===== config.mk =====
export PLATFORM = asap7
export DESIGN_NAME = game_mem_ctrl
export DESIGN_NICKNAME = d
export VERILOG_FILES = /design/src/rtl/game_pkg.sv /design/src/rtl/game_mem_scan.sv /design/src/rtl/game_mem_ctrl.sv
export SDC_FILE = /design/constraint.sdc
export NUM_CORES = 1
export LEC_CHECK = 0
export ABC_AREA = 1
export BUFFER_PORTS_ARGS = -buffer_cell BUFx2_ASAP7_75t_R
export CAP_MARGIN = 20
export CORE_MARGIN = 1
export CORE_UTILIZATION = 56
export CORNER = BC
export DETAILED_ROUTE_END_ITERATION = 16
export GPL_ROUTABILITY_DRIVEN = 0
export PLACE_DENSITY = 0.76
export SYNTH_ARGS = -nofsm -noshare
export SYNTH_HDL_FRONTEND = slang
export SYNTH_SLANG_ARGS = --single-unit

===== constraint.sdc =====
# times in ps, capacitances in fF
create_clock -name clk -period 273 [get_ports clk]
set_input_delay 40.95 -clock clk [delete_from_list [all_inputs] [get_ports clk]]
set_output_delay 40.95 -clock clk [all_outputs]
set_load 1 [all_outputs]

===== src/rtl/game_pkg.sv =====
// Shared types and default sizes for the game memory controller.
package game_pkg;

  localparam int ENTRIES_D = 16;
  localparam int ADDR_W_D  = 4;
  localparam int DATA_W_D  = 8;
  localparam int CNT_W_D   = 5;

  typedef enum logic [1:0] {
    S_IDLE,
    S_SCAN,
    S_DONE
  } srch_st_e;

endpackage


===== src/rtl/game_mem_scan.sv =====
// Sequential key search: walks the entries one per cycle
// and reports the first valid match.
module game_mem_scan #(
  parameter int ENTRIES    = 16,
  parameter int ADDR_WIDTH = 4,
  parameter int DATA_WIDTH = 8
) (
  input  logic                  clk,
  input  logic                  rstn,
  input  logic                  start,
  input  logic                  clr,
  input  logic [DATA_WIDTH-1:0] key,
  input  logic [ENTRIES-1:0]    valid,
  input  logic [DATA_WIDTH-1:0] cur_data,
  output logic [ADDR_WIDTH-1:0] idx,
  output logic                  busy,
  output logic                  done,
  output logic                  hit,
  output logic [ADDR_WIDTH-1:0] hit_idx
);
  import game_pkg::*;

  srch_st_e              st, st_n;
  logic [ADDR_WIDTH-1:0] idx_n, hidx_n;
  logic [DATA_WIDTH-1:0] key_q, key_n;
  logic                  hit_n;
  logic                  last;

  assign last = (idx == ADDR_WIDTH'(ENTRIES - 1));
  assign busy = (st == S_SCAN);
  assign done = (st == S_DONE);

  always_ff @(posedge clk or negedge rstn) begin
    if (!rstn) begin
      st      <= S_IDLE;
      idx     <= '0;
      key_q   <= '0;
      hit     <= 1'b0;
      hit_idx <= '0;
    end else begin
      st      <= st_n;
      idx     <= idx_n;
      key_q   <= key_n;
      hit     <= hit_n;
      hit_idx <= hidx_n;
    end
  end

  // A clear during the scan wins over a match seen the same cycle.
  always_comb begin
    st_n   = st;
    idx_n  = idx;
    key_n  = key_q;
    hit_n  = hit;
    hidx_n = hit_idx;
    unique case (st)
      S_IDLE: begin
        if (start) begin
          st_n  = S_SCAN;
          idx_n = '0;
          key_n = key;
        end
      end
      S_SCAN: begin
        if (clr) begin
          st_n   = S_DONE;
          hit_n  = 1'b0;
          hidx_n = '0;
        end else if (valid[idx] && cur_data == key_q) begin
          st_n   = S_DONE;
          hit_n  = 1'b1;
          hidx_n = idx;
        end else if (last) begin
          st_n   = S_DONE;
          hit_n  = 1'b0;
          hidx_n = '0;
        end else begin
          idx_n = idx + 1'b1;
        end
      end
      S_DONE:  st_n = S_IDLE;
      default: st_n = S_IDLE;
    endcase
  end

endmodule


===== src/rtl/game_mem_ctrl.sv =====
// Valid-tracked game value store with registered read,
// bulk clear, occupancy status and first-match search.
module game_mem_ctrl
  import game_pkg::*;
#(
  parameter int ENTRIES    = ENTRIES_D,
  parameter int ADDR_WIDTH = ADDR_W_D,
  parameter int DATA_WIDTH = DATA_W_D,
  parameter int CNT_WIDTH  = CNT_W_D
) (
  input  logic                  clk,
  input  logic                  rstn,
  input  logic                  wr_en,
  input  logic [ADDR_WIDTH-1:0] wr_addr,
  input  logic [DATA_WIDTH-1:0] wr_data,
  input  logic                  rd_en,
  input  logic [ADDR_WIDTH-1:0] rd_addr,
  output logic [DATA_WIDTH-1:0] rd_data,
  output logic                  rd_vld,
  output logic                  rd_hit,
  input  logic                  clr_all,
  input  logic                  srch_start,
  input  logic [DATA_WIDTH-1:0] srch_key,
  output logic                  srch_busy,
  output logic                  srch_done,
  output logic                  srch_hit,
  output logic [ADDR_WIDTH-1:0] srch_idx,
  output logic [CNT_WIDTH-1:0]  occupancy,
  output logic                  full,
  output logic                  empty
);

  logic [DATA_WIDTH-1:0] mem [ENTRIES];
  logic [ENTRIES-1:0]    valid;
  logic [ADDR_WIDTH-1:0] scan_idx;
  logic                  wr_in, rd_in, wr_ok;

  assign wr_in = 32'(wr_addr) < ENTRIES;
  assign rd_in = 32'(rd_addr) < ENTRIES;
  assign wr_ok = wr_en && !clr_all && wr_in;

  assign full  = (occupancy == CNT_WIDTH'(ENTRIES));
  assign empty = (occupancy == '0);

  // Data array carries no reset; valid bits gate every use.
  always_ff @(posedge clk) begin
    if (wr_ok) mem[wr_addr] <= wr_data;
  end

  always_ff @(posedge clk or negedge rstn) begin
    if (!rstn) begin
      valid     <= '0;
      occupancy <= '0;
    end else if (clr_all) begin
      valid     <= '0;
      occupancy <= '0;
    end else if (wr_ok) begin
      valid[wr_addr] <= 1'b1;
      if (!valid[wr_addr]) occupancy <= occupancy + CNT_WIDTH'(1);
    end
  end

  always_ff @(posedge clk or negedge rstn) begin
    if (!rstn) begin
      rd_vld  <= 1'b0;
      rd_hit  <= 1'b0;
      rd_data <= '0;
    end else begin
      rd_vld <= rd_en;
      if (rd_en) begin
        rd_hit  <= rd_in && valid[rd_addr];
        rd_data <= (rd_in && valid[rd_addr]) ? mem[rd_addr] : '0;
      end
    end
  end

  game_mem_scan #(
    .ENTRIES    (ENTRIES),
    .ADDR_WIDTH (ADDR_WIDTH),
    .DATA_WIDTH (DATA_WIDTH)
  ) u_scan (
    .clk      (clk),
    .rstn     (rstn),
    .start    (srch_start),
    .clr      (clr_all),
    .key      (srch_key),
    .valid    (valid),
    .cur_data (mem[scan_idx]),
    .idx      (scan_idx),
    .busy     (srch_busy),
    .done     (srch_done),
    .hit      (srch_hit),
    .hit_idx  (srch_idx)
  );

endmodule


===== asap7_excerpts/config.mk =====
# Excerpt of asap7/config.mk
# The design's config.mk overrides what is set with ?=.
export DONT_USE_CELLS          = *x1p*_ASAP7* *xp*_ASAP7*
export DONT_USE_CELLS          += SDF* ICG*
export PLACE_DENSITY ?= 0.60
export MIN_ROUTING_LAYER       ?= M2
export MIN_CLK_ROUTING_LAYER   ?= M4
export MAX_ROUTING_LAYER       ?= M7

===== asap7_excerpts/tech.lef =====
# Excerpt of asap7/lef/asap7_tech_1x_201209.lef
LAYER M1
  TYPE ROUTING ;
  DIRECTION VERTICAL ;
  PITCH 0.036 ;
  WIDTH 0.018 ;
END M1
LAYER M2
  TYPE ROUTING ;
  DIRECTION HORIZONTAL ;
  WIDTH 0.018 ;
  PITCH 0.045 0.036 ;
END M2
LAYER M3
  TYPE ROUTING ;
  DIRECTION VERTICAL ;
  PITCH 0.036 ;
  WIDTH 0.018 ;
END M3
LAYER M4
  TYPE ROUTING ;
  DIRECTION HORIZONTAL ;
  PITCH 0.048 ;
  WIDTH 0.024 ;
END M4
LAYER M5
  TYPE ROUTING ;
  DIRECTION VERTICAL ;
  PITCH 0.048 ;
  WIDTH 0.024 ;
END M5
LAYER M6
  TYPE ROUTING ;
  DIRECTION HORIZONTAL ;
  PITCH 0.064 ;
  WIDTH 0.032 ;
END M6
LAYER M7
  TYPE ROUTING ;
  DIRECTION VERTICAL ;
  PITCH 0.064 ;
  WIDTH 0.032 ;
  TYPE ROUTING ;
  DIRECTION VERTICAL ;
END M7
# Excerpt of asap7/lef/asap7sc7p5t_28_R_1x_220121a.lef
SITE asap7sc7p5t
  CLASS CORE ;
  SIZE 0.054 BY 0.270 ;
END asap7sc7p5t

===== asap7_excerpts/setRC.tcl =====
# Excerpt of asap7/setRC.tcl
# Resistance in kohm and capacitance in fF, per um of wire. Final timing uses extracted values instead.
set_layer_rc -layer M2 -resistance 4.62311E-02 -capacitance 1.84542E-01
set_layer_rc -layer M3 -resistance 3.63251E-02 -capacitance 1.53955E-01
set_layer_rc -layer M4 -resistance 2.03083E-02 -capacitance 1.89434E-01
set_layer_rc -layer M5 -resistance 1.93005E-02 -capacitance 1.71593E-01
set_layer_rc -layer M6 -resistance 1.18619E-02 -capacitance 1.76146E-01
set_layer_rc -layer M7 -resistance 1.25311E-02 -capacitance 1.47030E-01
set_wire_rc -signal -resistance 3.23151E-02 -capacitance 1.73323E-01
set_wire_rc -clock -resistance 5.13971E-02 -capacitance 1.44549E-01

===== asap7_excerpts/cells.lib =====
/* An excerpt, not the whole library; the values are those that the flow read. It holds, for a
   selection of cell families, the type with the most instances after synthesis (run 1). Some cells
   of the worst setup path after layout (run 1) are included. Delay tables are given for some arcs
   of that path, cut to the rows and columns near its slews and loads. Units and nominal conditions,
   the same in each file, are given once. Everything else is left out. */
/* asap7/lib/NLDM/asap7sc7p5t_AO_RVT_FF_nldm_211120.lib.gz */
library (asap7sc7p5t_AO_RVT_FF_nldm_211120) {
  delay_model : table_lookup;
  capacitive_load_unit (1,ff);
  leakage_power_unit : "1pW";
  time_unit : "1ps";
  voltage_unit : "1V";
  nom_temperature : 0;
  nom_voltage : 0.77;
  operating_conditions (PVT_0P77V_0C) {
    process : 1;
    temperature : 0;
    voltage : 0.77;
  }
  lu_table_template (delay_template_7x7_x1) {
    variable_1 : input_net_transition;
    variable_2 : total_output_net_capacitance;
  }
  cell (AO21x1_ASAP7_75t_R) {
    area : 0.08748;
    leakage_power () {
      value : 82.0151;
    }
    pin (Y) {
      direction : output;
      function : "(A1 * A2) + (B)";
      max_capacitance : 46.08;
    }
    pin (A1) {
      direction : input;
      capacitance : 0.620008;
      rise_capacitance : 0.620008;
      fall_capacitance : 0.611597;
    }
    pin (A2) {
      direction : input;
      capacitance : 0.634173;
      rise_capacitance : 0.634173;
      fall_capacitance : 0.634001;
    }
    pin (B) {
      direction : input;
      capacitance : 0.634463;
      rise_capacitance : 0.626818;
      fall_capacitance : 0.634463;
    }
  }
  cell (AOI21x1_ASAP7_75t_R) {
    area : 0.11664;
    pin (Y) {
      direction : output;
      function : "(!A1 * !B) + (!A2 * !B)";
      max_capacitance : 23.04;
      timing () {
        related_pin : "A1";
        timing_sense : negative_unate;
        timing_type : combinational;
        cell_rise (delay_template_7x7_x1) {
          index_1 ("5, 10, 20, 40");
          index_2 ("2.88, 5.76");
          values ( \
            "12.7661, 20.1556", \
            "13.8955, 21.3279", \
            "16.1288, 23.6446", \
            "19.5889, 28.0893" \
          );
        }
      }
    }
    pin (A1) {
      direction : input;
      capacitance : 1.23979;
      rise_capacitance : 1.22328;
      fall_capacitance : 1.23979;
    }
    pin (A2) {
      direction : input;
      capacitance : 1.08977;
      rise_capacitance : 1.08884;
      fall_capacitance : 1.08977;
    }
    pin (B) {
      direction : input;
      capacitance : 1.24162;
      rise_capacitance : 1.24162;
      fall_capacitance : 1.23913;
    }
  }
}
/* asap7/lib/NLDM/asap7sc7p5t_INVBUF_RVT_FF_nldm_220122.lib.gz */
library (asap7sc7p5t_INVBUF_RVT_FF_nldm_211120) {
  lu_table_template (delay_template_7x7_x1) {
    variable_1 : input_net_transition;
    variable_2 : total_output_net_capacitance;
  }
  cell (BUFx6f_ASAP7_75t_R) {
    area : 0.1458;
    pin (Y) {
      direction : output;
      function : "A";
      max_capacitance : 184.32;
      timing () {
        related_pin : "A";
        timing_sense : positive_unate;
        timing_type : combinational;
        cell_fall (delay_template_7x7_x1) {
          index_1 ("5, 10, 20, 40");
          index_2 ("2.88, 5.76, 11.52, 23.04");
          values ( \
            "11.6621, 13.293, 16.0337, 20.8956", \
            "13.3651, 14.9841, 17.745, 22.5971", \
            "16.4406, 18.0847, 20.795, 25.6444", \
            "20.8547, 22.59, 25.426, 30.38" \
          );
        }
      }
    }
    pin (A) {
      direction : input;
      capacitance : 1.33316;
      rise_capacitance : 1.33316;
      fall_capacitance : 1.32962;
    }
  }
  cell (INVx1_ASAP7_75t_R) {
    area : 0.04374;
    leakage_power () {
      value : 32.6162;
    }
    pin (Y) {
      direction : output;
      function : "!A";
      max_capacitance : 46.08;
      timing () {
        related_pin : "A";
        timing_sense : negative_unate;
        timing_type : combinational;
        cell_rise (delay_template_7x7_x1) {
          index_1 ("10, 20");
          index_2 ("0.72, 1.44, 2.88");
          values ( \
            "6.61307, 8.77241, 12.5882", \
            "8.68634, 11.5546, 16.0743" \
          );
        }
      }
    }
    pin (A) {
      direction : input;
      capacitance : 0.683716;
      rise_capacitance : 0.683678;
      fall_capacitance : 0.683716;
    }
  }
}
/* asap7/lib/NLDM/asap7sc7p5t_OA_RVT_FF_nldm_211120.lib.gz */
library (asap7sc7p5t_OA_RVT_FF_nldm_211120) {
  lu_table_template (delay_template_7x7_x1) {
    variable_1 : input_net_transition;
    variable_2 : total_output_net_capacitance;
  }
  cell (OAI21x1_ASAP7_75t_R) {
    area : 0.11664;
    pin (Y) {
      direction : output;
      function : "(!A1 * !A2) + (!B)";
      max_capacitance : 46.08;
      timing () {
        related_pin : "A2";
        timing_sense : negative_unate;
        timing_type : combinational;
        cell_fall (delay_template_7x7_x1) {
          index_1 ("5, 10, 20, 40");
          index_2 ("1.44, 2.88, 5.76");
          values ( \
            "7.62529, 10.5357, 16.291", \
            "8.62288, 11.5487, 17.3292", \
            "10.1542, 13.3661, 19.3591", \
            "12.3779, 16.1787, 22.8269" \
          );
        }
      }
    }
    pin (A1) {
      direction : input;
      capacitance : 1.23921;
      rise_capacitance : 1.23921;
      fall_capacitance : 1.22492;
    }
    pin (A2) {
      direction : input;
      capacitance : 1.07892;
      rise_capacitance : 1.07761;
      fall_capacitance : 1.07892;
    }
    pin (B) {
      direction : input;
      capacitance : 1.37889;
      rise_capacitance : 1.37827;
      fall_capacitance : 1.37889;
    }
  }
}
/* asap7/lib/NLDM/asap7sc7p5t_SIMPLE_RVT_FF_nldm_211120.lib.gz */
library (asap7sc7p5t_SIMPLE_RVT_FF_nldm_250407) {
  lu_table_template (delay_template_7x7) {
    variable_1 : input_net_transition;
    variable_2 : total_output_net_capacitance;
  }
  cell (NAND2x1_ASAP7_75t_R) {
    area : 0.08748;
    pin (Y) {
      direction : output;
      function : "(!A) + (!B)";
      max_capacitance : 46.08;
      timing () {
        related_pin : "A";
        timing_sense : negative_unate;
        timing_type : combinational;
        cell_rise (delay_template_7x7) {
          index_1 ("5, 10, 20");
          index_2 ("0.72, 1.44, 2.88");
          values ( \
            "7.75494, 9.7572, 13.6493", \
            "9.39398, 11.4082, 15.3268", \
            "12.2943, 14.6909, 18.764" \
          );
        }
      }
    }
    pin (A) {
      direction : input;
      capacitance : 1.07898;
      rise_capacitance : 1.07898;
      fall_capacitance : 1.04531;
    }
    pin (B) {
      direction : input;
      capacitance : 1.08055;
      rise_capacitance : 1.07894;
      fall_capacitance : 1.08055;
    }
  }
  cell (NOR2x1_ASAP7_75t_R) {
    area : 0.08748;
    cell_leakage_power : 45.8729;
    leakage_power () {
      value : 45.8729;
    }
    pin (Y) {
      direction : output;
      function : "(!A * !B)";
      max_capacitance : 46.08;
      timing () {
        related_pin : "B";
        timing_sense : negative_unate;
        timing_type : combinational;
        cell_fall (delay_template_7x7) {
          index_1 ("10, 20, 40");
          index_2 ("0.72, 1.44, 2.88");
          values ( \
            "7.09374, 9.07232, 12.5792", \
            "8.81029, 11.4265, 15.6103", \
            "11.1162, 14.5169, 20.0074" \
          );
        }
      }
    }
    pin (A) {
      direction : input;
      capacitance : 1.08944;
      rise_capacitance : 1.05275;
      fall_capacitance : 1.08944;
    }
    pin (B) {
      direction : input;
      capacitance : 1.10419;
      rise_capacitance : 1.10419;
      fall_capacitance : 1.10223;
    }
  }
}

# Use of the excerpt's cells after synthesis (run 1)
synth_cells_by_type:
  columns: ["cell", "n", "total_area_um2"]
  rows:
  - ["AO21x1", 319, 27.906]
  - ["NOR2x1", 251, 21.957]
  - ["INVx1", 159, 6.955]
  - ["OAI21x1", 102, 11.897]
  - ["AOI21x1", 91, 10.614]
  - ["NAND2x1", 74, 6.474]
  - ["BUFx6f", 9, 1.312]
  - ["types not in the excerpt (27)", 440, 82.581]
  - ["total", 1445, 169.697]

# Cell delays on the worst setup path of the routed design (run 1)
# Loads are pin plus wire capacitance. Wire resistance can move a delay away from a plain table lookup.
layout_path_start:
  kind: "register to register"
  launch_clk_at_ps: 65.0
layout_path_arcs:
  columns: ["cell", "pins", "edges", "wire_delay_in_ps", "input_transition_ps", "fanout", "load_cap_fF", "cell_delay_ps"]
  rows:
  - ["DFFASRHQNx1", "CLK->QN", "rise->fall", 0.0, 15.1, 2, 2.44, 47.7]
  - ["BUFx6f", "A->Y", "fall->fall", 0.2, 25.0, 3, 7.58, 19.8]
  - ["BUFx12f", "A->Y", "fall->fall", 0.6, 11.0, 5, 10.45, 15.0]
  - ["BUFx6f", "A->Y", "fall->fall", 1.5, 10.7, 12, 15.97, 16.2]
  - ["NOR2x1", "B->Y", "fall->rise", 7.2, 29.1, 1, 0.74, 10.3]
  - ["OA21x2", "A2->Y", "rise->rise", 0.1, 13.0, 1, 1.48, 17.4]
  - ["OAI21x1", "A2->Y", "rise->fall", 0.2, 9.2, 2, 2.06, 9.7]
  - ["INVx1", "A->Y", "fall->rise", 0.1, 16.5, 1, 1.14, 9.5]
  - ["OAI21x1", "A2->Y", "rise->fall", 0.0, 11.4, 1, 1.59, 9.1]
  - ["NAND3x1", "A->Y", "fall->rise", 0.1, 19.3, 1, 1.38, 13.4]
  - ["NAND2x1", "B->Y", "rise->fall", 0.1, 21.8, 2, 2.86, 13.9]
  - ["NAND2x1", "A->Y", "fall->rise", 0.4, 18.9, 1, 1.29, 13.8]
  - ["NOR2x1", "B->Y", "rise->fall", 0.1, 15.0, 1, 1.68, 10.8]
  - ["AOI21x1", "A1->Y", "fall->rise", 0.2, 13.3, 3, 4.57, 18.7]
  - ["NOR2x2", "B->Y", "rise->fall", 0.7, 32.9, 6, 7.80, 20.2]
  - ["OAI22x1", "A1->Y", "fall->rise", 2.6, 30.3, 1, 0.71, 11.3]
layout_capture:
  t_arrival_ps: 336.0
  t_required_ps: 321.8
  path_slack_ps: -14.3

==> flow_metrics.py, run 1 <==
metrics = {
    "status": {
        "status": "complete, but fails checks",
        "violations": "negative setup slack",
    },
    "finish": {
        "fillers": 1586,
        "n_antenna_cell": 0,
        "finalNonFillerCells": 1722,
        "drive_gt1_share_pct": 17.3,
        "final_nets": 1611,
        "syn_to_final_growth_pct": 12.4,
    },
    "critical_path": {
        "endpoint_kind": "flip-flop",
        "path_cells": "BUFx6f, BUFx12f, BUFx6f, NOR2x1, OA21x2, OAI21x1, INVx1, OAI21x1, NAND3x1, NAND2x1, NAND2x1, NOR2x1, AOI21x1, NOR2x2, OAI22x1",
        "r2r_setup_slack_ps": -14,
        "slowest_delay_ps": 48,
        "arrival_ps": 336,
        "cp_top_family": "simple AND/OR/NAND/NOR gates",
        "cp-start-kind": "flip-flop",
        "critPathMaxFanout": 12,
        "worstPathBufferInverterCount": 4,
        "critPathRequiredTime_ps": 322,
        "slowest_stage": "DFFASRHQNx1",
        "critical_path_class": "flip-flop to flip-flop",
    },
    "logic_synthesis": {
        "synth_cell_types": 34,
        "ys_warn_count": 1,
        "syn_area_um2": 170,
        "synth_seq_cells": 178,
        "yosysSeqAreaShare_pct": 33.2,
        "synth_top_cell_area_share_pct": 22.0,
        "netlist_instances": 1445,
        "synthFlopType": "DFFHQNx1",
        "synth_area_leaders": "DFFHQNx1 22%, AO21x1 16%, NOR2x1 13%, DFFASRHQNx1 11%, OAI21x1 7.0%",
        "synth_top_area_cell": "DFFHQNx1",
        "synthArstFlopShare_pct": 28.1,
        "syn_area_per_cell_um2": 0.117,
    },
    "detailed_routing": {
        "dr.pass1.iters": 4,
        "wl_per_cell_um": 2.45,
        "vias_per_cell": 7.59,
        "routed-via-count": 13100,
        "ant_nets": 0,
        "routed_wirelength_um": 4210,
        "drtIter0Drc": 320,
        "drcViolationCount": 0,
    },
    "sta": {
        "fin_skew_ps": 4.57,
        "period_needed_ps": 287,
        "post-route-period-util_pct": 105,
        "slew_headroom_pct": 51.1,
        "rsz0062_at_grt": "true",
        "finalMaxSlewViolations": 0,
        "finalSetupTns_ps": -110,
        "clock.fmax_mhz": 3480,
        "hold_viol_final": 0,
        "setup_violations": 10,
        "worst_pin_slew_ps": 156,
        "timing.final.ws_setup_ps": -14.3,
        "whs_ps": 6.49,
    },
    "floorplan": {
        "die_y_um": 19.4,
        "pin_count": 54,
        "placementRows": 64,
        "initial_core_util_pct": 56.7,
        "coreArea_um2": 300,
        "die_x_um": 19.4,
        "die_area_um2": 377,
    },
    "global_routing": {
        "grt_start_max_net_pins": 73,
        "grt.total_usage_pct": 13.6,
        "grt_pass1_wl_um": 6430,
        "gr-total-overflow": 0,
        "grt_pass1_vias": 11800,
    },
    "power_and_ir_drop": {
        "power_uw": 5150,
        "internal_power_uw": 2850,
        "p_seq_share_pct": 29.3,
        "p_comb_share_pct": 54.7,
        "p_sw_share_pct": 44.7,
        "ir_drop_v": 0.00803,
        "clkPwrFrac_pct": 16.0,
        "p_sw_uw": 2300,
        "powerDensity_nw_per_um2": 27000,
        "p_leak_uw": 0.108,
    },
    "clock_network": {
        "clk_latency_ps": 65,
        "cts_buffer_depth": 2,
        "cts_buffers": 17,
        "cts.sinks": 178,
        "cts-root-buf": "BUFx4",
        "htree_levels": 4,
        "clk_pin_slew_ps": 15,
        "cts_tree": "done",
    },
    "placed_design": {
        "dp_cells": 1654,
        "dp_slack_ps": -10.5,
        "port_buffers": 53,
        "post-dp-hpwl_um": 2940,
    },
    "run": {
        "maxCapViolCount": 0,
    },
    "min_path": {
        "hold_class": "input pin to asynchronous set/reset pin",
    },
}
worst paths after layout:
kind                                                from                       endpoint  cells past startpoint
setup / recovery               u_scan.idx[0]$_DFFE_PN0P_  u_scan.hit_idx[1]$_DFFE_PN0P_                     15
hold / removal                                      rstn           valid[2]$_DFFE_PN0P_                      3
setup reg to reg               u_scan.idx[0]$_DFFE_PN0P_  u_scan.hit_idx[1]$_DFFE_PN0P_                     15
hold reg to reg            u_scan.hit_idx[3]$_DFFE_PN0P_  u_scan.hit_idx[3]$_DFFE_PN0P_                      1
max in group asynchronous                           rstn           valid[9]$_DFFE_PN0P_                      4
min in group clk                              wr_data[0]           mem[15][0]$_DFFE_PP_                      2
registers in the layout, indices dropped and copies added, names as in the netlist, 2 cells and up:
register        flops
occupancy           5
rd_data             8
u_scan.st           2
valid              16
u_scan.key_q        8
u_scan.idx          4
u_scan.hit_idx      4
mem               128
Yosys cell counts (2+ instances only):
library cell,number
NAND3x1,18
AND3x1,38
BUFx3,10
AO221x1,4
NOR3x1,3
OAI21x1,102
AO22x1,13
DFFHQNx1,128
DFFASRHQNx1,50
AND2x2,33
AOI211x1,4
INVx1,159
BUFx2,85
NOR2x1,251
OR4x1,2
OA21x2,7
OAI22x1,14
AO32x1,3
BUFx6f,9
AOI22x1,10
NOR2x2,3
AOI21x1,91
NAND2x1,74
BUFx4,4
OR2x2,2
AND4x1,2
AO21x1,319
layout by cell type, fill, tap and decap left out, types with 2 or more instances in the layout:
cell	instances
OAI21x1	102
AOI211x1	4
OA21x2	7
INVx1	159
NAND3x1	18
DFFASRHQNx1	50
INVx5	3
NOR2x2	16
NOR3x1	3
OAI22x1	14
NOR2x1	238
INVx6	3
CKINVDCx5p33	2
BUFx6f	39
AO21x1	319
BUFx12f	5
AO22x1	13
OR4x1	2
AND3x1	38
AO221x1	4
INVx3	4
AND4x1	2
AND2x2	33
OR2x2	2
AOI22x1	10
DFFHQNx1	128
BUFx3	53
NAND2x2	4
BUFx4f	5
NAND2x1	70
AOI21x1	91
TIEHIx1	50
BUFx2	79
AO32x1	3
BUFx10	16
cells by family after synthesis:
group / after synthesis / share of synthesized area, %
buf+inv: 271 / 9.50
other cells: 1 / 0.0258
xor+xnor: 1 / 0.0945
compound gates: 567 / 34.2
simple gates: 427 / 23.1
flops: 178 / 33.2
worst register-to-register path, stage delays in order, from the launching register on:
cell	delay [ps]
DFFASRHQNx1	48
BUFx6f	20
BUFx12f	16
BUFx6f	18
NOR2x1	17
OA21x2	18
OAI21x1	10
INVx1	10
OAI21x1	9
NAND3x1	14
NAND2x1	14
NAND2x1	14
NOR2x1	11
AOI21x1	19
NOR2x2	21
OAI22x1	14
per-layer routing:
| metal | part of all wire (%) | track usage [%] | routed length, um | vias up |
|---|---|---|---|---|
| M5 | 1.7 | 2.44 | 73 | 0 |
| M3 | 53 | 29.8 | 2230 | 910 |
| M4 | 12 | 2.58 | 524 | 78 |
| M2 | 33 | 30.6 | 1380 | 7096 |
| M6 | 0 | 0 | 0 | 0 |
| M7 | 0 | 0 | 0 | - |
| M1 | - | - | - | 4986 |
repair_timing:
item                                   in CTS  in global routing
pin swaps                                  42                 20
endpoints found under the hold margin      28                  0
gates cloned                                3                  0
resized for setup                          46                  6
hold buffers                               24                  0
setup buffers                              11                  1
setup endpoints to repair                  10                 11
per-stage QoR:
step	utilization, %	area, um^2
after floorplan	-	172
after global placement	60.1	180
after detailed placement	60.1	180
after CTS	63.5	190
after global routing	63.7	191
final	63.7	191
power by group through the flow:
| stage | clock (uW) | combinational [uW] | sequential [uW] |
|---|---|---|---|
| after floorplan | 0 | 2250 | 1490 |
| after global placement | 0 | 2590 | 1530 |
| after detailed placement | 0 | 2620 | 1530 |
| after CTS | 825 | 2780 | 1510 |
| after global routing | 851 | 2920 | 1520 |
| final | 822 | 2820 | 1510 |
final cells by class:
type	count	area [um^2]	share of cell area, %
flip-flops and latches	178	56.3	29.5
clock buffers	20	3.67	1.93
well taps	128	3.73	1.96
repair buffers	178	17.7	9.26
inverters	161	7.12	3.73
tie cells	50	2.19	1.15
multi-input cells	995	98.3	51.5
clock inverters	12	1.84	0.963
No activity file was read; power rests on OpenSTA's default activity.
==> inputs of run 2 (changes only) <==
- BUFFER_PORTS_ARGS: -buffer_cell BUFx2_ASAP7_75t_R -> -buffer_cell BUFx4_ASAP7_75t_R
- MAX_ROUTING_LAYER: unset -> M5
==> run 2 against run 1 <==
  * The flow still finishes with violations (negative setup slack)
  * Critical path depth is the same
  * Non-clock buffer count shrank 20
  * Combinational power shrank 2%
  * Clock-buffer cell count grew 1
  * Critical endpoint is now u_scan.idx[3]$_DFFE_PN0P_
  * Global-route usage grew 3.5 points
  * Register-to-register slack is essentially flat
  * Worst setup slack gained 1.1 ps
  * Clock skew grew 0.28 ps
  * Fmax grew 0.39%
==> flow_metrics.py, run 2 (synthesized netlist as in run 1, its figures left out) <==
metrics = {
    "global_routing": {
        "grt.total_usage_pct": 17.1,
        "grt_pass1_wl_um": 6210,
        "gr-total-overflow": 0,
        "grt_start_max_net_pins": 73,
        "grt_pass1_vias": 11500,
    },
    "critical_path": {
        "critPathMaxFanout": 12,
        "critPathRequiredTime_ps": 324,
        "critical_path_class": "flip-flop to flip-flop",
        "r2r-end": "u_scan.idx[3]$_DFFE_PN0P_",
        "rr_startpoint": "u_scan.idx[0]$_DFFE_PN0P_",
        "arrival_ps": 337,
        "cp-start-kind": "flip-flop",
        "r2r_setup_slack_ps": -13,
        "timing.critical_path.from": "u_scan.idx[0]$_DFFE_PN0P_",
        "endpoint_kind": "flip-flop",
        "reg2reg_depth": 15,
    },
    "sta": {
        "post-route-period-util_pct": 105,
        "whs_ps": 2.94,
        "timing.final.ws_setup_ps": -13.2,
        "fin_skew_ps": 4.85,
        "setup_violations": 10,
        "hold_viol_final": 0,
        "period_needed_ps": 286,
        "rsz0062_at_grt": "true",
        "clock.fmax_mhz": 3490,
        "finalMaxSlewViolations": 0,
        "worst_pin_slew_ps": 163,
        "slew_headroom_pct": 49.2,
    },
    "detailed_routing": {
        "drtIter0Drc": 319,
        "wl_per_cell_um": 2.39,
        "routed-via-count": 13000,
        "dr.pass1.iters": 4,
        "wl_m3_um": 2110,
        "vias_per_cell": 7.61,
        "ant_nets": 0,
        "wl_m4_um": 488,
        "routed_wirelength_um": 4070,
        "drcViolationCount": 0,
        "route.layer.m2.wl_um": 1400,
    },
    "floorplan": {
        "die_area_um2": 377,
        "die_y_um": 19.4,
        "die_x_um": 19.4,
        "initial_core_util_pct": 56.7,
        "pin_count": 54,
        "coreArea_um2": 300,
        "placementRows": 64,
    },
    "clock_network": {
        "cts_buffers": 17,
        "clk_latency_ps": 67,
        "cts_tree": "done",
        "cts_buffer_depth": 2,
        "cts.sinks": 178,
        "clk_pin_slew_ps": 15,
        "cts-root-buf": "BUFx4",
        "htree_levels": 4,
    },
    "finish": {
        "largest_reg_flops": 128,
        "drive_gt1_share_pct": 15.2,
        "final_area_um2": 191,
        "final_nets": 1591,
        "final_common_cell": "AO21x1",
        "reg_top3": "mem x128, valid x16",
        "syn_to_final_growth_pct": 12.4,
        "final_cell_mix": "319 x AO21x1, 250 x NOR2x1, 159 x INVx1",
        "regMostFlops": "mem",
        "n_antenna_cell": 0,
    },
    "status": {
        "status": "complete, but fails checks",
        "violations": "negative setup slack",
    },
    "min_path": {
        "whs_endpoint": "u_scan.key_q[5]$_DFFE_PN0P_",
        "hold_class": "input pin to flip-flop",
        "worstHoldStart": "srch_key[5]",
        "min_path_cells": 3,
    },
    "placed_design": {
        "post-dp-hpwl_um": 2810,
        "dpl_cell_area_um2": 181,
        "port_buffers": 53,
    },
    "power_and_ir_drop": {
        "ir_drop_v": 0.0106,
        "p_leak_uw": 0.109,
        "powerDensity_nw_per_um2": 27300,
        "power_uw": 5210,
    },
    "run": {
        "maxCapViolCount": 0,
    },
}
run 2: cell count changes in the layout (fill, tap and decap cells not counted), sizes merged:
cell     previous run  this run
CKINVDC             3         4
BUF               198       179
INV               170       168
run 2: per-stage QoR:
| step | setup WS [ps] | util, % | TNS [ps] | instances |
|---|---|---|---|---|
| global route | -20.7 | 63.7 | -191 | 1702 |
| CTS | -9.45 | 63.5 | -68.5 | 1699 |
| global placement | -3.74 | 60.5 | -25.2 | 1646 |
| detailed placement | -7.06 | 60.5 | -48.5 | 1646 |
| floorplan | 4.85 | - | 0 | 1494 |
| finish | -13.2 | 63.7 | -119 | 1702 |
run 2: cell type report:
class | instances | area (um^2)
clock buffer | 21 | 4.59
clock inverter | 11 | 2.07
fill | 1609 | 109
inverter | 161 | 7.16
multi-input combinational | 995 | 97.4
sequential | 178 | 56.3
tap | 128 | 3.73
tie | 50 | 2.19
timing repair buffer | 158 | 17.3
run 2: report_power, final:
part,internal (uW),switching [uW]
clock network,513,437
logic,1190,1560
registers,1230,271
run 2: how the worst max path moves through the flow:
stage                                    end  slack, ps  cells after the start
2_1_floorplan      u_scan.idx[1]$_DFFE_PN0P_          5                     14
3_3_place_gp   u_scan.hit_idx[0]$_DFFE_PN0P_         -4                     15
3_5_place_dp   u_scan.hit_idx[1]$_DFFE_PN0P_         -7                     15
4_1_cts        u_scan.hit_idx[1]$_DFFE_PN0P_         -9                     15
5_1_grt        u_scan.hit_idx[3]$_DFFE_PN0P_        -21                     15
6_report           u_scan.idx[3]$_DFFE_PN0P_        -13                     15
run 2: worst max-delay path, stage by stage, from the launching register on:
cell and delay, ps:
DFFASRHQNx1 47, BUFx6f 22, BUFx24 22, NOR2x1 16
INVx1 9, AOI21x1 10, OAI21x1 10, AOI21x1 17
OAI21x1 11, NAND2x1 12, NOR2x1 12, NAND3x1 16
OAI21x1 10, OAI21x1 22, NAND2x1 11, NAND2x1 11
run 2: routing by layer:
metal	share of wire, %	track usage [%]	up-vias
M7	0	-	-
M6	0	-	0
M5	1.6	2.39	0
M4	12	2.67	71
M3	52	28.3	864
M2	35	29.9	7072
M1	-	-	4946
run 2: repair_timing:
action	CTS	global route
gates resized for setup	10	5
cloned	3	0
setup buffers	5	3
endpoints found under the setup margin	9	11
endpoints found under the hold margin	24	0
pin swaps	10	9
hold buffers	14	0
==> inputs of run 3 (changes only) <==
- ABC_AREA: 1 -> unset
- CAP_MARGIN: 20 -> unset
- PLACE_DENSITY: 0.76 -> 0.77
==> run 3 against run 2 <==
  * The run still ends with negative setup slack unresolved
  * Routed wire length shrank 9.9%
  * First-iteration DRC count grew 13%
  * Sequential power shrank 8%
  * Power shrank 22%
  * Register-to-register slack lost 13 ps
  * Clock-buffer cell count grew 3
  * Die area shrank 11%
  * Utilization grew 0.46 points
  * Combinational power shrank 40%
  * Final cell count shrank 13%
  * Cell area shrank 11%
  * Largest cell class unchanged
  * Largest power group unchanged
==> flow_metrics.py, run 3 <==
metrics = {
    "finish": {
        "reg_top3": "mem x128, valid x16",
        "n_antenna_cell": 0,
        "final_area_um2": 169,
        "regMostFlops": "mem",
        "syn_to_final_growth_pct": 13.2,
        "final_cell_mix": "167 x AO21x1, 165 x NAND2x1, 142 x INVx1",
        "final_nets": 1376,
        "fillers": 1334,
        "final_common_cell": "AO21x1",
        "regArea_um2": 56.3,
        "drive_gt1_share_pct": 30.3,
        "multi_input_area_um2": 78.7,
        "largest_reg_flops": 128,
    },
    "logic_synthesis": {
        "netlist_instances": 1233,
        "synth_cell_types": 39,
        "syn_area_um2": 149,
        "synth_top_cell_area_share_pct": 25.0,
        "synth_most_common_cell": "AO21x1",
        "synth_top_area_cell": "DFFHQNx1",
        "syn_area_per_cell_um2": 0.121,
        "synthArstFlopShare_pct": 28.1,
        "synthFlopType": "DFFHQNx1",
        "ys_warn_count": 1,
        "synth_seq_cells": 178,
        "yosysSeqAreaShare_pct": 37.7,
        "synth_common_cells": "167 x AO21x1, 166 x NAND2x1, 142 x INVx1, 139 x OA211x2, 128 x DFFHQNx1",
        "synth_area_leaders": "DFFHQNx1 25%, DFFASRHQNx1 13%, OA211x2 11%, AO21x1 9.8%, NAND2x1 9.7%",
    },
    "power_and_ir_drop": {
        "p_leak_uw": 0.105,
        "p_seq_share_pct": 34.2,
        "clkPwrFrac_pct": 25.2,
        "p_sw_uw": 1350,
        "internal_power_uw": 2710,
        "p_sw_share_pct": 33.3,
        "powerDensity_nw_per_um2": 24000,
        "ir_drop_v": 0.0106,
        "p_comb_share_pct": 40.7,
    },
    "clock_network": {
        "htree_levels": 4,
        "cts_buffers": 17,
        "cts_buffer_depth": 2,
        "cts_tree": "done",
        "clk_latency_ps": 66,
        "cts.sinks": 178,
        "clk_pin_slew_ps": 15,
        "cts-root-buf": "BUFx4",
    },
    "detailed_routing": {
        "routed_wirelength_um": 3660,
        "vias_per_cell": 7.91,
        "wl_per_cell_um": 2.48,
        "ant_nets": 0,
        "routed-via-count": 11700,
        "drcViolationCount": 0,
        "dr.pass1.iters": 6,
        "drtIter0Drc": 361,
    },
    "sta": {
        "clock.fmax_mhz": 3340,
        "hold_viol_final": 0,
        "worst_pin_slew_ps": 125,
        "period_needed_ps": 300,
        "setup_violations": 11,
        "fin_skew_ps": 4.98,
        "rsz0062_at_grt": "true",
        "post-route-period-util_pct": 110,
        "finalMaxSlewViolations": 0,
        "whs_ps": 2.05,
        "timing.final.ws_setup_ps": -26.6,
        "slew_headroom_pct": 61.0,
    },
    "critical_path": {
        "slowest_stage": "DFFASRHQNx1",
        "slowest_delay_ps": 43,
        "cp-start-kind": "flip-flop",
        "critical_path_class": "flip-flop to flip-flop",
        "path_cells": "BUFx6f, BUFx12f, NAND2x1, OA211x2, OR4x1, AND3x1, XOR2x2, OA211x2, AND5x2, OA21x2, AO221x2",
        "path_common_cell": "OA211x2",
        "critPathMaxFanout": 12,
        "endpoint_kind": "flip-flop",
        "arrival_ps": 348,
        "critPathRequiredTime_ps": 322,
    },
    "global_routing": {
        "grt.total_usage_pct": 16.5,
        "grt_pass1_vias": 10100,
        "grt_pass1_wl_um": 5470,
        "gr-total-overflow": 0,
        "grt_start_max_net_pins": 47,
    },
    "floorplan": {
        "die_x_um": 18.3,
        "initial_core_util_pct": 56.6,
        "pin_count": 54,
        "die_y_um": 18.3,
        "coreArea_um2": 263,
        "placementRows": 60,
        "die_area_um2": 336,
    },
    "placed_design": {
        "port_buffers": 53,
        "post-dp-hpwl_um": 2580,
        "dpl_cell_area_um2": 159,
    },
    "status": {
        "status": "complete, but fails checks",
        "violations": "negative setup slack",
    },
    "run": {
        "maxCapViolCount": 0,
    },
    "min_path": {
        "hold_class": "input pin to asynchronous set/reset pin",
    },
}
==> run 3: routing by layer <==
layer	global-route usage, %	wire length (um)
M7	-	0
M6	-	0
M5	2.01	59
M4	2.50	472
M3	25.1	1770
M2	32.4	1360
==> run 3: stage by stage <==
step	setup slack [ps]	instances	total power [uW]	util (%)	setup TNS [ps]
detailed placement	-20.0	1427	2980	60.5	-162
global placement	-19.0	1427	2970	60.5	-155
floorplan	-10.9	1282	2760	-	-63.1
CTS	-21.6	1474	4000	63.8	-174
global route	-29.7	1479	4150	64.1	-266
finish	-26.6	1479	4060	64.1	-210
==> run 3: area by class of cell <==
cell class,instances,area share (%)
clock buffer,24,3.30
clock inverter,8,0.976
inverter,144,3.77
multi-input combinational,813,46.6
sequential,178,33.3
tap,120,2.07
tie,50,1.30
timing repair buffer,141,8.60
timing repair inverter,1,0.0345
==> run 3: power groups by stage <==
| stage | Clock [uW] | Combinational, uW | Sequential (uW) |
|---|---|---|---|
| after floorplan | 0 | 1380 | 1380 |
| after global placement | 0 | 1560 | 1410 |
| after detailed placement | 0 | 1570 | 1410 |
| after CTS | 1020 | 1600 | 1380 |
| after global routing | 1050 | 1700 | 1390 |
| final | 1020 | 1650 | 1390 |
==> run 3: path summary, 6_finish.rpt <==
path | from | end | slack [ps] | cells past startpoint
hold / removal | rstn | valid[2]$_DFFE_PN0P_ | 2 | 3
setup reg to reg | u_scan.idx[0]$_DFFE_PN0P_ | u_scan.idx[1]$_DFFE_PN0P_ | -27 | 11
setup / recovery | u_scan.idx[0]$_DFFE_PN0P_ | u_scan.idx[1]$_DFFE_PN0P_ | -27 | 11
min in group clk | wr_addr[3] | valid[13]$_DFFE_PN0P_ | 3 | 2
max in group asynchronous | rstn | valid[8]$_DFFE_PN0P_ | 218 | 4
hold reg to reg | valid[0]$_DFFE_PN0P_ | valid[0]$_DFFE_PN0P_ | 43 | 1
==> run 3: cell families after synthesis <==
group,Yosys count,share of synthesized area (%)
xor+xnor,6,0.655
flops,178,37.7
compound gates,396,27.5
simple gates,411,24.5
other cells,1,0.0293
buf+inv,241,9.60
==> run 3: repair_timing <==
action | in CTS | in global routing
hold endpoints to repair | 39 | 1
hold buffers | 14 | 1
setup buffers | 1 | 1
resized for setup | 4 | 9
setup endpoints to repair | 11 | 11
gates cloned | 0 | 3
==> run 3: critical path, delay by kind of cell, from the launching register on <==
family | cells | cell delay (ps)
AOI/OAI and AO/OA | 4 | 92
xor gates and xnor gates | 1 | 23
buffers and inverters | 2 | 38
DFF | 1 | 43
and+or+nand+nor | 4 | 82
